<file path="src/rtl/armleo_stream_pkg.sv">
// ---------------------------------------------------------------------------
// armleo_stream_pkg
// Shared definitions for the stream arbiter slice.
//   arb_state_t : arbiter FSM state. IDLE sits between packets and picks the
//                 next port; LOCKED forwards one packet from the granted port.
//   SKID_DEPTH  : number of entries in the optional output skid buffer.
// ---------------------------------------------------------------------------
package armleo_stream_pkg;

   typedef enum logic {
      IDLE   = 1'b0,
      LOCKED = 1'b1
   } arb_state_t;

   localparam int SKID_DEPTH = 2;

endpackage

</file>
<file path="src/rtl/armleo_stream_skid.sv">
// ---------------------------------------------------------------------------
// armleo_stream_skid
// Two-entry valid/ready skid buffer. Adds one cycle of latency, sustains one
// beat per cycle, and registers the upstream ready so there is no
// combinational path from i_m_ready to o_s_ready.
// Ports:
//   clk, rst_n    : clock, synchronous active-low reset
//   i_s_valid     : upstream beat valid
//   o_s_ready     : upstream beat accept (registered)
//   i_s_data      : upstream payload
//   o_m_valid     : downstream beat valid (registered)
//   i_m_ready     : downstream accept
//   o_m_data      : downstream payload (registered)
// ---------------------------------------------------------------------------
module armleo_stream_skid
   import armleo_stream_pkg::*;
#(
   parameter int PAYLOAD_W = 8
) (
   input  logic                 clk,
   input  logic                 rst_n,
   input  logic                 i_s_valid,
   output logic                 o_s_ready,
   input  logic [PAYLOAD_W-1:0] i_s_data,
   output logic                 o_m_valid,
   input  logic                 i_m_ready,
   output logic [PAYLOAD_W-1:0] o_m_data
);

   // Entry 0 drives the output; entry 1 catches the beat that was accepted
   // upstream in the same cycle the output stalled.
   logic [PAYLOAD_W-1:0]  r_buf [SKID_DEPTH];
   logic [SKID_DEPTH-1:0] r_buf_valid;
   logic                  w_out_free;
   logic                  w_s_xfer;

   assign o_s_ready  = ~r_buf_valid[1];
   assign o_m_valid  = r_buf_valid[0];
   assign o_m_data   = r_buf[0];
   assign w_out_free = ~r_buf_valid[0] | i_m_ready;
   assign w_s_xfer   = i_s_valid & o_s_ready;

   always_ff @(posedge clk) begin
      if (!rst_n) begin
         r_buf_valid <= '0;
      end else if (w_out_free) begin
         // Upstream is held off while entry 1 is full, so draining it into
         // entry 0 never collides with a new incoming beat.
         if (r_buf_valid[1]) begin
            r_buf_valid[0] <= 1'b1;
            r_buf_valid[1] <= 1'b0;
         end else begin
            r_buf_valid[0] <= i_s_valid;
         end
      end else if (w_s_xfer) begin
         r_buf_valid[1] <= 1'b1;
      end
   end

   // NOTE: payload storage has no reset; the valid bits alone decide whether
   // an entry holds a real beat, so clearing the data would buy nothing.
   always_ff @(posedge clk) begin
      if (w_out_free) begin
         if (r_buf_valid[1]) begin
            r_buf[0] <= r_buf[1];
         end else begin
            r_buf[0] <= i_s_data;
         end
      end else if (w_s_xfer) begin
         r_buf[1] <= i_s_data;
      end
   end

endmodule

</file>
<file path="src/rtl/armleo_stream_arbiter.sv">
// ---------------------------------------------------------------------------
// armleo_stream_arbiter
// Packet-level round-robin merge of WIDTH valid/ready streams into one.
// A port is granted in IDLE (one bubble cycle), then holds the output until
// the beat flagged last is transferred; the priority pointer then moves to
// the port after the one just served.
// Ports:
//   clk, rst_n : clock, synchronous active-low reset
//   in_valid   : per-port beat valid          in_ready : per-port accept
//   in_data    : flat payload, port i at [i*DATA_W +: DATA_W]
//   in_last    : per-port last-beat flag
//   out_valid  : merged beat valid            out_ready : downstream accept
//   out_data   : merged payload               out_last  : merged last flag
//   out_idx    : source port of the current beat
// Configuration:
//   ARMLEO_STREAM_ARBITER_OUTREG_EN : when defined, outputs pass through a
//   two-entry skid buffer (one cycle of latency, registered in_ready).
//   When undefined, outputs are combinational from the granted port.
// ---------------------------------------------------------------------------
module armleo_stream_arbiter
   import armleo_stream_pkg::*;
#(
   parameter int WIDTH  = 4,
   parameter int DATA_W = 32
) (
   input  logic                     clk,
   input  logic                     rst_n,
   input  logic [WIDTH-1:0]         in_valid,
   output logic [WIDTH-1:0]         in_ready,
   input  logic [WIDTH*DATA_W-1:0]  in_data,
   input  logic [WIDTH-1:0]         in_last,
   output logic                     out_valid,
   input  logic                     out_ready,
   output logic [DATA_W-1:0]        out_data,
   output logic                     out_last,
   output logic [$clog2(WIDTH)-1:0] out_idx
);

   localparam int IDX_W = $clog2(WIDTH);

   arb_state_t        r_state, w_state_nxt;
   logic [IDX_W-1:0]  r_gidx, w_gidx_nxt;
   logic [IDX_W-1:0]  r_ptr, w_ptr_nxt;
   logic [IDX_W-1:0]  w_scan;
   logic [IDX_W-1:0]  w_pick_idx;
   logic [IDX_W-1:0]  w_gidx_inc;
   logic              w_any_valid;
   logic              w_core_valid;
   logic              w_core_ready;
   logic              w_core_last;
   logic              w_core_xfer;
   logic [DATA_W-1:0] w_core_data;

   // Round-robin pick: offsets are walked from the far end toward 0 so the
   // requesting port closest to ptr is the last, winning assignment.
   always_comb begin
      w_any_valid = 1'b0;
      w_pick_idx  = '0;
      w_scan      = '0;
      for (int i = WIDTH - 1; i >= 0; i--) begin
         w_scan = IDX_W'((int'(r_ptr) + i) % WIDTH);
         if (in_valid[w_scan]) begin
            w_any_valid = 1'b1;
            w_pick_idx  = w_scan;
         end
      end
   end

   // Explicit wrap keeps the pointer legal when WIDTH is not a power of two.
   assign w_gidx_inc  = (r_gidx == IDX_W'(WIDTH - 1)) ? '0 : r_gidx + IDX_W'(1);

   assign w_core_data = in_data[r_gidx * DATA_W +: DATA_W];
   assign w_core_last = in_last[r_gidx];
   assign w_core_xfer = w_core_valid & w_core_ready;

   // NOTE: sequential state uses non-blocking assignments so every register
   // samples the pre-edge value of the others, independent of block order.
   always_ff @(posedge clk) begin
      if (!rst_n) begin
         r_state <= IDLE;
         r_gidx  <= '0;
         r_ptr   <= '0;
      end else begin
         r_state <= w_state_nxt;
         r_gidx  <= w_gidx_nxt;
         r_ptr   <= w_ptr_nxt;
      end
   end

   // NOTE: every signal driven here is given a default first, so no path
   // through the case leaves it unassigned and no latch is inferred.
   always_comb begin
      w_state_nxt = r_state;
      w_gidx_nxt  = r_gidx;
      w_ptr_nxt   = r_ptr;
      case (r_state)
         IDLE: begin
            if (w_any_valid) begin
               w_state_nxt = LOCKED;
               w_gidx_nxt  = w_pick_idx;
            end
         end
         LOCKED: begin
            // Only the packet's final transfer releases the grant and moves
            // the pointer; requests changing mid-packet are ignored.
            if (w_core_xfer && w_core_last) begin
               w_state_nxt = IDLE;
               w_ptr_nxt   = w_gidx_inc;
            end
         end
         default: w_state_nxt = IDLE;
      endcase
   end

   // Output decode: IDLE is a bubble with nothing valid and nothing ready.
   always_comb begin
      w_core_valid = 1'b0;
      in_ready     = '0;
      if (r_state == LOCKED) begin
         w_core_valid     = in_valid[r_gidx];
         in_ready[r_gidx] = w_core_ready;
      end
   end

`ifdef ARMLEO_STREAM_ARBITER_OUTREG_EN
   localparam int PAYLOAD_W = DATA_W + 1 + IDX_W;

   logic [PAYLOAD_W-1:0] w_skid_data;

   armleo_stream_skid #(
      .PAYLOAD_W (PAYLOAD_W)
   ) u_skid (
      .clk       (clk),
      .rst_n     (rst_n),
      .i_s_valid (w_core_valid),
      .o_s_ready (w_core_ready),
      .i_s_data  ({w_core_data, w_core_last, r_gidx}),
      .o_m_valid (out_valid),
      .i_m_ready (out_ready),
      .o_m_data  (w_skid_data)
   );

   assign {out_data, out_last, out_idx} = w_skid_data;
`else
   assign w_core_ready = out_ready;
   assign out_valid    = w_core_valid;
   assign out_data     = w_core_data;
   assign out_last     = w_core_last;
   assign out_idx      = r_gidx;
`endif

endmodule

</file>
<file path="config.mk">
export PLATFORM = asap7
export DESIGN_NAME = armleo_stream_arbiter
export DESIGN_NICKNAME = d
export VERILOG_FILES = /design/src/rtl/armleo_stream_pkg.sv /design/src/rtl/armleo_stream_skid.sv /design/src/rtl/armleo_stream_arbiter.sv
export SDC_FILE = /design/constraint.sdc
export NUM_CORES = 1
export LEC_CHECK = 0
export ABC_AREA = 0
export BUFFER_PORTS_ARGS = -buffer_cell BUFx4_ASAP7_75t_R
export CAP_MARGIN = 20
export CORE_MARGIN = 0.75
export CORE_UTILIZATION = 35
export CORNER = WC
export CTS_CLUSTER_SIZE = 20
export DETAILED_ROUTE_END_ITERATION = 10
export PLACE_DENSITY = 0.74
export SETUP_SLACK_MARGIN = 50.0
export SYNTH_ARGS = -nofsm -noshare
export SYNTH_HDL_FRONTEND = slang
export SYNTH_HIERARCHICAL = 1
export SYNTH_MINIMUM_KEEP_SIZE = 0
export SYNTH_SLANG_ARGS = --single-unit
</file>
<file path="constraint.sdc">
# times in ps, capacitances in fF
create_clock -name clk -period 595 [get_ports clk]
set_clock_uncertainty 20 [all_clocks]
set_input_delay 59.5 -clock clk [delete_from_list [all_inputs] [get_ports clk]]
set_output_delay 59.5 -clock clk [all_outputs]
set_load 1 [all_outputs]
</file>
After elaboration in Yosys (flattened, before gate mapping) --
Index checks and enable logic that the tools add are counted.
Word-level totals: register bits 5, word-level logic and storage cells 50
Operators by class: add/subtract/negate cells 4, order comparisons 6, equality and inequality tests 1, shift-type cells 1, mux-type cells 28, bitwise gates (word level) 3, reduce and logical (&&, ||, !) cells 4
Operators with widths (count):
- 128-bit by 8-bit variable part select with 32-bit output | 1
- 2-bit by 3-bit < comparator with 1-bit output (second input constant) | 5
- 1-bit 2-to-1 mux | 14
- 1-bit binary-select mux with 2-bit select | 6
- 2-bit 2-to-1 mux | 5
- 2-bit by 1-bit adder with 2-bit output (second input constant) | 2
- 2-bit adder (second input constant) | 2
- 4-bit AND | 1
- 4-bit 2-to-1 mux | 1
- 2-bit AND reduction | 2
- 1-bit demux with 2-bit select | 1
- 2-bit == test (second input constant) | 1
- 2-bit by 1-bit greater-or-equal comparator with 1-bit output (second input constant) | 1
- 1-bit logical AND | 2
- 1-bit case mux with 2 select lines | 1
- 1-bit AND | 1
- 1-bit NOT | 1

Depth between registers and ports, before layout --
Gate-level depths: netlist (run 1).
depth in word-level cells 9, gate-level depth with buffers 6, mapped depth without buffers 5

Worst setup path after synthesis (run 1) --
Ideal clock, no wire load.
path type flip-flop to flip-flop, start point register r_gidx[1] (netlist: out_idx[1]), end point register r_ptr[1], setup time 26.9 ps, data arrival time 383.6 ps, setup slack 164.6 ps, stages on the path, launching flop included 7, period minus slack after synthesis 430.4 ps, cells stage by stage DFFHQNx1 > BUFx4f > OA211x2 > OR5x1 > NAND2x1 > OA211x2 > BUFx6f
On the way: longest elaborated chain between the ends 6
Ends and longest elaborated chain:
- from (decl) | line armleo_stream_arbiter.sv:42 | logic [IDX_W-1:0] r_gidx, w_gidx_nxt;
- from (signal assigned) | line armleo_stream_arbiter.sv:85 | r_gidx <= w_gidx_nxt;
- 1-bit binary-select mux with 2-bit select | line armleo_stream_arbiter.sv:120 | w_core_valid = in_valid[r_gidx];
- 1-bit 2-to-1 mux (not written as such) | line armleo_stream_arbiter.sv:120
- 1-bit 2-to-1 mux | line armleo_stream_arbiter.sv:119 | if (r_state == LOCKED) begin
- 1-bit AND | line armleo_stream_arbiter.sv:74 | assign w_core_xfer = w_core_valid & w_core_ready;
- 1-bit logical AND | line armleo_stream_arbiter.sv:106 | if (w_core_xfer && w_core_last) begin
- 2-bit AND reduction (no line)
- to (signal assigned) | line armleo_stream_arbiter.sv:86 | r_ptr <= w_ptr_nxt;
- to (decl) | line armleo_stream_arbiter.sv:43 | logic [IDX_W-1:0] r_ptr, w_ptr_nxt;
Several ways; a longest one is shown, not always the timed one. The select of a mux whose other input is x is not followed. A chain may end at the register's enable or synchronous reset.

Worst setup path in the final report (run 1) --
start point register r_gidx[1] (netlist: out_idx[1]), end point output out_data[0]
On the way: longest elaborated chain between the ends 1
Ends and longest elaborated chain:
- 128-bit by 8-bit variable part select with 32-bit output | line armleo_stream_arbiter.sv:72 | assign w_core_data = in_data[r_gidx * DATA_W +: DATA_W];
- to (decl) | line armleo_stream_arbiter.sv:34 | output logic [DATA_W-1:0] out_data,
No other way between the ends.

==> results of run 1 <==
==> power groups by stage <==
stage / sequential (mW) / combinational (mW) / clock, mW
4_1_cts: 0.0114 / 0.115 / 0.00858
5_1_grt: 0.0114 / 0.119 / 0.00914
6_report: 0.0113 / 0.114 / 0.00850
3_5_place_dp: 0.0116 / 0.115 / 0
3_3_place_gp: 0.0116 / 0.114 / 0
2_1_floorplan: 0.0109 / 0.0705 / 0
==> cells by family after synthesis <==
family,after synthesis
AO/OA/AOI/OAI,115
flip-flops,5
AND/OR/NAND/NOR,120
buffers and inverters,38
XOR/XNOR,1
==> worst max-delay path, cell delays in order, from the launching register on <==
cell,delay (ps)
DFFHQNx3,114
BUFx3,77
AND2x2,60
AO21x1,33
OR2x2,34
OA21x2,27
BUFx4,40
==> cell usage after synthesis <==
cell type  number  area [um^2]
OR3x1           3        0.262
DFFHQNx1        5         1.46
AO22x1          1        0.131
NAND2x1         9        0.787
AO32x1          1        0.117
NOR2x1          3        0.262
XOR2x2          1        0.160
AO21x1         69         6.04
AND2x2         66         5.77
OR5x1           1        0.117
INVx2           1       0.0583
INVx1          12        0.525
OR2x2          33         2.89
AOI21x1         1        0.117
BUFx2          22         1.60
OA21x2         35         3.57
OA211x2         8        0.933
AND3x1          4        0.350
BUFx4f          1        0.117
OR4x1           1        0.102
BUFx6f          2        0.292
==> worst paths after layout <==
path,start,end,slack [ps],depth (start not counted)
worst max register to register,out_idx[1],r_ptr[0],112,6
worst min register to register,r_state,r_state,116,3
worst min-delay path,rst_n,out_idx[0],32,2
worst max-delay path,out_idx[1],out_data[0],63,6
==> layer usage <==
layer | GRT usage [%] | share of wire, % | wire (um) | vias up
M7 | 0 | 0 | 0 | -
M6 | 0 | 0 | 0 | 0
M5 | 4.32 | 8.3 | 73 | 0
M4 | 3.29 | 15 | 128 | 101
M3 | 20.2 | 43 | 380 | 239
M2 | 21.9 | 33 | 293 | 1440
M1 | - | - | - | 1264
==> timing repair <==
action,4_1_cts,5_1_grt
cloned,0,0
endpoints found under the hold margin,0,0
setup buffers,0,0
endpoints found under the setup margin,24,1
resized for setup,1,1
==> final cells by class <==
| type | count | area (um^2) |
|---|---|---|
| Fill cell | 441 | 26.8 |
| Multi-Input combinational cell | 236 | 21.6 |
| Timing Repair Buffer | 185 | 18.8 |
| Tap cell | 62 | 1.81 |
| Sequential cell | 5 | 1.50 |
| Inverter | 13 | 0.612 |
| Clock buffer | 4 | 0.292 |
==> per-stage QoR <==
stage	instance area (um^2)	hold WS [ps]	util [%]	power [mW]	setup WS (ps)
global placement	44.3	90.0	62.0	0.126	98.5
detailed placement	44.3	91.1	62.0	0.126	94.6
CTS	44.6	30.9	62.4	0.135	65.1
finish	44.6	31.7	62.5	0.134	62.7
global route	44.6	28.5	62.5	0.140	52.3
floorplan	25.7	44.5	-	0.0814	165
==> registers in the layout (all words and copies together), names as in the netlist <==
| signal | count |
|---|---|
| r_state | 1 |
| r_ptr | 2 |
| out_idx | 2 |
==> results.py, run 1 <==
metrics = {
    "outcome": {
        "status": "complete, no violations",
    },
    "min_path": {
        "hold_path.class": "primary input to flip-flop",
    },
    "global_route": {
        "grt_max_degree": 49,
        "overflow": 0,
        "grt_pass1_wl_um": 1340,
        "grt_usage_pct": 10.2,
        "grt_pass1_vias": 2949,
    },
    "routing": {
        "vias": 3044,
        "wl_per_cell_um": 1.73,
        "drt-total-wl_um": 876,
        "ant_nets": 0,
        "via_per_inst": 6.03,
        "dr.pass1.iters": 3,
        "drc": 0,
        "drtIter0Drc": 60,
    },
    "die": {
        "io_pins": 179,
        "fp.dieW_um": 10.1,
        "placementRows": 31,
        "fp.dieArea_um2": 101,
        "fp.dieH_um": 10.1,
        "initial_core_util_pct": 35.9,
        "core_um2": 71.4,
    },
    "pwr": {
        "ir_drop_uv": 798,
        "p_leak_nw": 617,
        "power_density_mw_per_mm2": 3010,
        "clockPowerShare_pct": 6.3,
        "pwr-share-seq_pct": 8.5,
        "switching_share_pct": 31.4,
        "p_sw_mw": 0.0420,
        "p_int_mw": 0.0914,
        "combPwrFrac_pct": 85.2,
    },
    "critical_path": {
        "cp_max_fo": 48,
        "worstPathArrival_ps": 453,
        "worstPathRequired_ps": 516,
        "crit_type": "flip-flop to primary output",
        "cp-end-kind": "primary output",
        "cp-start-kind": "flip-flop",
    },
    "timing": {
        "setup_tns_ps": 0,
        "final.period_utilization_pct": 89.5,
        "setup_violations": 0,
        "fin_crit_ps": 532,
        "slew_viol_final": 0,
        "timing.fmax_ghz": 1.88,
        "grt_setup_unrepaired": "false",
        "final-hold-violation-count": 0,
        "worst_pin_slew_ps": 159,
        "relSlewSlack_pct": 50.3,
    },
    "clocking": {
        "cts_max_path_buffers": 2,
        "cts_tree": "built",
        "ctsHoldBuffers": 0,
        "numCtsBuffers": 3,
        "insertion_delay_ps": 53,
        "clock_sinks": 5,
        "clockRootBuffer": "BUFx2",
        "htreeDepth": 1,
        "cts.clk_slew.worst_paths_ps": 20,
    },
    "yosys": {
        "synth_xor_area_share_pct": 0.625,
        "synth.distinct_cells": 21,
        "syn-instance-count": 279,
        "syn_area_per_cell_um2": 0.0920,
        "synth_compound_area_share_pct": 42.5,
        "synth_comb_area_leader": "compound AO/OA/AOI/OAI gates",
        "yosys_warnings": 32,
        "seq_area_frac_synth_pct": 5.68,
        "synth_fa_ha_area_share_pct": 0,
        "syn_nets": 418,
        "yosys.area_share.simple_pct": 41.1,
        "netlist_area_um2": 25.7,
        "ys_ff_latch": 5,
    },
    "cells_and_area": {
        "area_growth_pct": 73.8,
        "drive_gt1_share_pct": 75.8,
        "fin_cells": 505,
        "antenna_cells": 0,
        "fin_nets": 583,
        "layout_commonest_cell": "BUFx4",
        "most-common-layout-cells": "BUFx4, AO21x1, AND2x2",
    },
    "job": {
        "maxCapViolCount": 0,
    },
    "placed_design": {
        "dpl.hpwl_um": 713,
        "portBuffers": 178,
        "place_inst": 501,
        "routabilityCongestion": 0.548,
    },
}
Note: power is estimated with default switching activity, not from simulation.
==> run 2, diff against run 1 <==
--- a/config.mk
+++ b/config.mk
@@ -11,6 +11,7 @@
 export CORE_MARGIN = 0.75
 export CORE_UTILIZATION = 35
 export CORNER = WC
+export CTS_BUF_LIST = BUFx8_ASAP7_75t_R BUFx16f_ASAP7_75t_R
 export CTS_CLUSTER_SIZE = 20
 export DETAILED_ROUTE_END_ITERATION = 10
 export PLACE_DENSITY = 0.74
==> run 2 against run 1 <==
Net effect: via count is 0.20% higher; clock power rose by 100%; maximum frequency decreased by 0.63%; critical endpoint unchanged; largest power group unchanged; highest routed layer unchanged.
==> results.py, run 2 (same netlist as run 1, synthesis figures left out) <==
metrics = {
    "cells_and_area": {
        "layout_commonest_cell": "BUFx4",
        "final_area_um2": 44.9,
        "antenna_cells": 0,
        "most-common-layout-cells": "BUFx4, AO21x1, AND2x2",
        "drive_gt1_share_pct": 75.6,
        "fillers": 439,
        "multi_input_area_um2": 21.6,
        "seqCellArea_um2": 1.50,
        "area_growth_pct": 74.9,
        "fin_nets": 583,
    },
    "critical_path": {
        "crit_type": "flip-flop to primary output",
        "cp_max_fo": 48,
        "r2r_end": "r_ptr[1]",
        "cp-start-kind": "flip-flop",
        "cp-end-kind": "primary output",
        "reg2reg_setup_slack_ps": 112,
        "worstPathArrival_ps": 456,
        "worstPathRequired_ps": 516,
        "rr_startpoint": "out_idx[1]",
        "worstRegToRegCells": 6,
    },
    "placed_design": {
        "postPlaceCellArea_um2": 44.3,
        "portBuffers": 178,
        "dpl.hpwl_um": 713,
        "routabilityCongestion": 0.548,
    },
    "timing": {
        "grt_setup_unrepaired": "false",
        "slew_viol_final": 0,
        "relSlewSlack_pct": 50.9,
        "fin_crit_ps": 536,
        "timing.fmax_ghz": 1.87,
        "setup_tns_ps": 0,
        "worst_pin_slew_ps": 157,
        "setup_violations": 0,
        "final.period_utilization_pct": 90.0,
        "final-hold-violation-count": 0,
    },
    "die": {
        "fp.dieArea_um2": 101,
        "fp.dieW_um": 10.1,
        "io_pins": 179,
        "initial_core_util_pct": 35.9,
        "core_um2": 71.4,
        "placementRows": 31,
        "fp.dieH_um": 10.1,
    },
    "clocking": {
        "clock_sinks": 5,
        "cts.clk_slew.worst_paths_ps": 14,
        "htreeDepth": 1,
        "insertion_delay_ps": 58,
        "clockRootBuffer": "BUFx8",
        "cts_setup_buffers": 0,
        "ctsHoldBuffers": 0,
        "numCtsBuffers": 3,
        "cts_tree": "built",
        "cts_max_path_buffers": 2,
    },
    "pwr": {
        "switching_share_pct": 29.8,
        "p_sw_mw": 0.0425,
        "p_leak_nw": 624,
        "power_density_mw_per_mm2": 3180,
        "ir_drop_uv": 960,
        "pwr-share-seq_pct": 8.0,
        "clockPowerShare_pct": 12.1,
        "p_total_mw": 0.143,
        "combPwrFrac_pct": 79.9,
        "p_int_mw": 0.0997,
    },
    "min_path": {
        "hold_path_end": "out_idx[0]",
        "whs_path_depth": 2,
        "hold_path.class": "primary input to flip-flop",
        "hp-start": "rst_n",
    },
    "routing": {
        "dr.pass1.iters": 3,
        "wl_per_cell_um": 1.74,
        "drtIter0Drc": 67,
        "ant_nets": 0,
        "drc": 0,
        "m2Wirelength_um": 296,
        "drt-total-wl_um": 878,
        "route.m4.wl_um": 128,
        "via_per_inst": 6.04,
        "wl_m3_um": 383,
        "vias": 3050,
    },
    "global_route": {
        "grt_usage_pct": 10.2,
        "grt_pass1_wl_um": 1340,
        "grt_pass1_vias": 2961,
        "overflow": 0,
        "grt_max_degree": 49,
    },
    "outcome": {
        "status": "complete, no violations",
    },
    "job": {
        "maxCapViolCount": 0,
    },
}
## run 2: how the worst max path moves through the flow
stage | startpoint | endpoint | slack, ps
floorplan | out_idx[1] | r_ptr[1] | 165
global placement | out_idx[1] | out_data[30] | 98
detailed placement | out_idx[1] | out_data[4] | 95
CTS | out_idx[1] | out_data[31] | 62
global route | out_idx[1] | out_data[31] | 51
finish | out_idx[1] | out_data[0] | 59
## run 2: layer usage
layer,global-route usage [%],part of all wire [%],vias up
M7,0,0,-
M6,0,0,0
M5,3.81,7.9,0
M4,3.29,15,97
M3,20.4,44,241
M2,22.0,34,1448
M1,-,-,1264
## run 2: final cells by class
type,instances,share of cell area (%)
clock buffer,3,1.17
clock inverter,1,0.0975
inverter,13,1.36
multi-input combinational,236,48.1
sequential,5,3.35
tap,62,4.03
timing repair buffer,185,41.8
## run 2: what timing repair did
item / in CTS / in global routing
cloned: 0 / 0
resized for setup: 1 / 1
setup endpoints to repair: 24 / 1
pin swaps: 0 / 0
## run 2: stage by stage
step,utilization (%),hold slack [ps],instances,worst slack (ps)
after floorplan,-,44.5,279,165
after global placement,62.0,90.0,501,98.5
after detailed placement,62.0,91.1,501,94.6
after CTS,62.8,28.9,505,61.6
after global routing,62.8,30.3,505,51.0
final,62.8,29.1,505,59.3
## run 2: power groups by stage
| stage | registers (mW) | clock network [mW] | logic (mW) |
|---|---|---|---|
| after floorplan | 0.0109 | 0 | 0.0705 |
| after global placement | 0.0116 | 0 | 0.114 |
| after detailed placement | 0.0116 | 0 | 0.115 |
| after CTS | 0.0114 | 0.0173 | 0.115 |
| after global routing | 0.0115 | 0.0179 | 0.120 |
| final | 0.0114 | 0.0173 | 0.114 |
## run 2: worst max-delay path, cell delays in order, from the launching register on
cell and delay, ps:
DFFHQNx3 112, BUFx3 78, AND2x2 59, AO21x1 33
OR2x2 34, OA21x2 27, BUFx4 40
==> run 3, diff against run 2 <==
--- a/config.mk
+++ b/config.mk
@@ -15,6 +15,7 @@
 export CTS_CLUSTER_SIZE = 20
 export DETAILED_ROUTE_END_ITERATION = 10
 export PLACE_DENSITY = 0.74
+export RECOVER_POWER = 100
 export SETUP_SLACK_MARGIN = 50.0
 export SYNTH_ARGS = -nofsm -noshare
 export SYNTH_HDL_FRONTEND = slang
==> run 3 against run 2 <==
Net effect: cell area barely moved; sequential cell count is the same; first-iteration DRC count did not move; largest power group unchanged.
==> results.py, run 3 (same netlist as run 1, synthesis figures left out) <==
metrics = {
    "critical_path": {
        "slowest_delay_ps": 129,
        "cp_max_fo": 22,
        "worstPathRequired_ps": 516,
        "crit_buf_inv": 3,
        "cp-start-kind": "flip-flop",
        "worstRegToRegCells": 5,
        "reg2reg_setup_slack_ps": 93,
        "r2r_end": "r_ptr[1]",
        "critPathLaunch": "out_idx[0]",
        "crit_chain": "INVx2, BUFx2, AND3x1, BUFx4",
        "slowest_stage": "DFFHQNx1",
        "cp-end-kind": "primary output",
        "cp-endpoint": "in_ready[1]",
        "rr_startpoint": "out_idx[0]",
        "crit_type": "flip-flop to primary output",
        "cpLargestDelayFamily": "buffers and inverters",
        "cp.depth": 4,
        "worstPathArrival_ps": 461,
    },
    "clocking": {
        "clock_sinks": 5,
        "htreeDepth": 1,
        "cts_max_path_buffers": 2,
        "numCtsBuffers": 3,
        "cts_setup_buffers": 0,
        "cts.clk_slew.worst_paths_ps": 14,
        "clockRootBuffer": "BUFx8",
        "cts_tree": "built",
        "insertion_delay_ps": 58,
    },
    "cells_and_area": {
        "most-common-layout-cells": "BUFx4, AO21x1, AND2x2",
        "fin_nets": 583,
        "area_growth_pct": 74.8,
        "antenna_cells": 0,
        "drive_gt1_share_pct": 75.4,
        "fillers": 437,
        "fin_cells": 505,
        "layout_commonest_cell": "BUFx4",
    },
    "global_route": {
        "grt_usage_pct": 10.2,
        "grt_pass1_wl_um": 1340,
        "grt_max_degree": 49,
        "grt_pass1_vias": 2961,
        "overflow": 0,
    },
    "timing": {
        "fin_crit_ps": 540,
        "timing.fmax_ghz": 1.85,
        "final-hold-violation-count": 0,
        "slew_viol_final": 0,
        "setup_tns_ps": 0,
        "final.period_utilization_pct": 90.8,
        "relSlewSlack_pct": 50.7,
        "hold_ws_ps": 29.0,
        "worst_pin_slew_ps": 158,
        "setup_violations": 0,
        "grt_setup_unrepaired": "false",
    },
    "die": {
        "fp.dieH_um": 10.1,
        "fp.dieW_um": 10.1,
        "io_pins": 179,
        "fp.dieArea_um2": 101,
        "placementRows": 31,
        "core_um2": 71.4,
        "initial_core_util_pct": 35.9,
    },
    "routing": {
        "ant_nets": 0,
        "drc": 0,
        "drtIter0Drc": 67,
        "vias": 3054,
        "route.m4.wl_um": 127,
        "wl_m3_um": 384,
        "drt-total-wl_um": 879,
        "dr.pass1.iters": 3,
        "m2Wirelength_um": 298,
        "wl_per_cell_um": 1.74,
        "via_per_inst": 6.05,
    },
    "pwr": {
        "ir_drop_uv": 959,
        "power_density_mw_per_mm2": 3190,
        "p_leak_nw": 622,
    },
    "job": {
        "maxCapViolCount": 0,
    },
    "min_path": {
        "hold_path.class": "primary input to flip-flop",
    },
    "placed_design": {
        "routabilityCongestion": 0.548,
        "portBuffers": 178,
        "place_inst": 501,
        "dpl.hpwl_um": 713,
    },
    "outcome": {
        "status": "complete, no violations",
    },
}
[run 3: cell count changes in the layout (fill, tap and decap cells not counted)]
cell,change
BUFx2,+1
BUFx3,-1
DFFHQNx1,+1
DFFHQNx2,-1
[run 3: metrics by stage]
stage                     area (um^2)  setup WS (ps)  utilization (%)  total power [mW]
after floorplan                  25.7            165                -            0.0814
after global placement           44.3           98.5             62.0             0.126
after detailed placement         44.3           94.6             62.0             0.126
after CTS                        44.9           61.6             62.8             0.144
after global routing             44.8           31.3             62.8             0.149
final                            44.8           54.8             62.8             0.143
[run 3: timing repair]
item                       4_1_cts  5_1_grt
cloned                           0        0
pin swaps                        0        0
hold buffers                     0        0
gates resized for setup          1        1
setup endpoints to repair       24        1
[run 3: report_power, final]
part	total [mW]	switching, mW	internal (mW)
clock network	0.0173	0.00374	0.0135
registers	0.0113	0.00153	0.00977
logic	0.114	0.0373	0.0764
total	0.143	0.0426	0.0997
[run 3: how the worst min path moves through the flow]
stage                     startpoint          to  cells after the start
after floorplan                rst_n  out_idx[0]                      1
after global placement         rst_n  out_idx[0]                      2
after detailed placement       rst_n  out_idx[0]                      2
after CTS                      rst_n  out_idx[0]                      2
after global routing           rst_n  out_idx[0]                      2
final                          rst_n  out_idx[0]                      2
[run 3: cell type report]
| class | instances | area [um^2] | area share (%) |
|---|---|---|---|
| clock buffer | 3 | 0.525 | 1.17 |
| sequential | 5 | 1.49 | 3.32 |
| tap | 62 | 1.81 | 4.03 |
| inverter | 13 | 0.612 | 1.37 |
| multi-input combinational | 236 | 21.6 | 48.2 |
| clock inverter | 1 | 0.0437 | 0.0975 |
| timing repair buffer | 185 | 18.8 | 41.8 |
[run 3: layer usage]
layer	share of wire [%]	vias to the layer above	global-route usage, %
M1	-	1264	-
M2	34	1453	22.0
M3	44	242	20.4
M4	14	95	3.29
M5	7.7	0	3.81
M6	0	0	0
M7	0	-	0
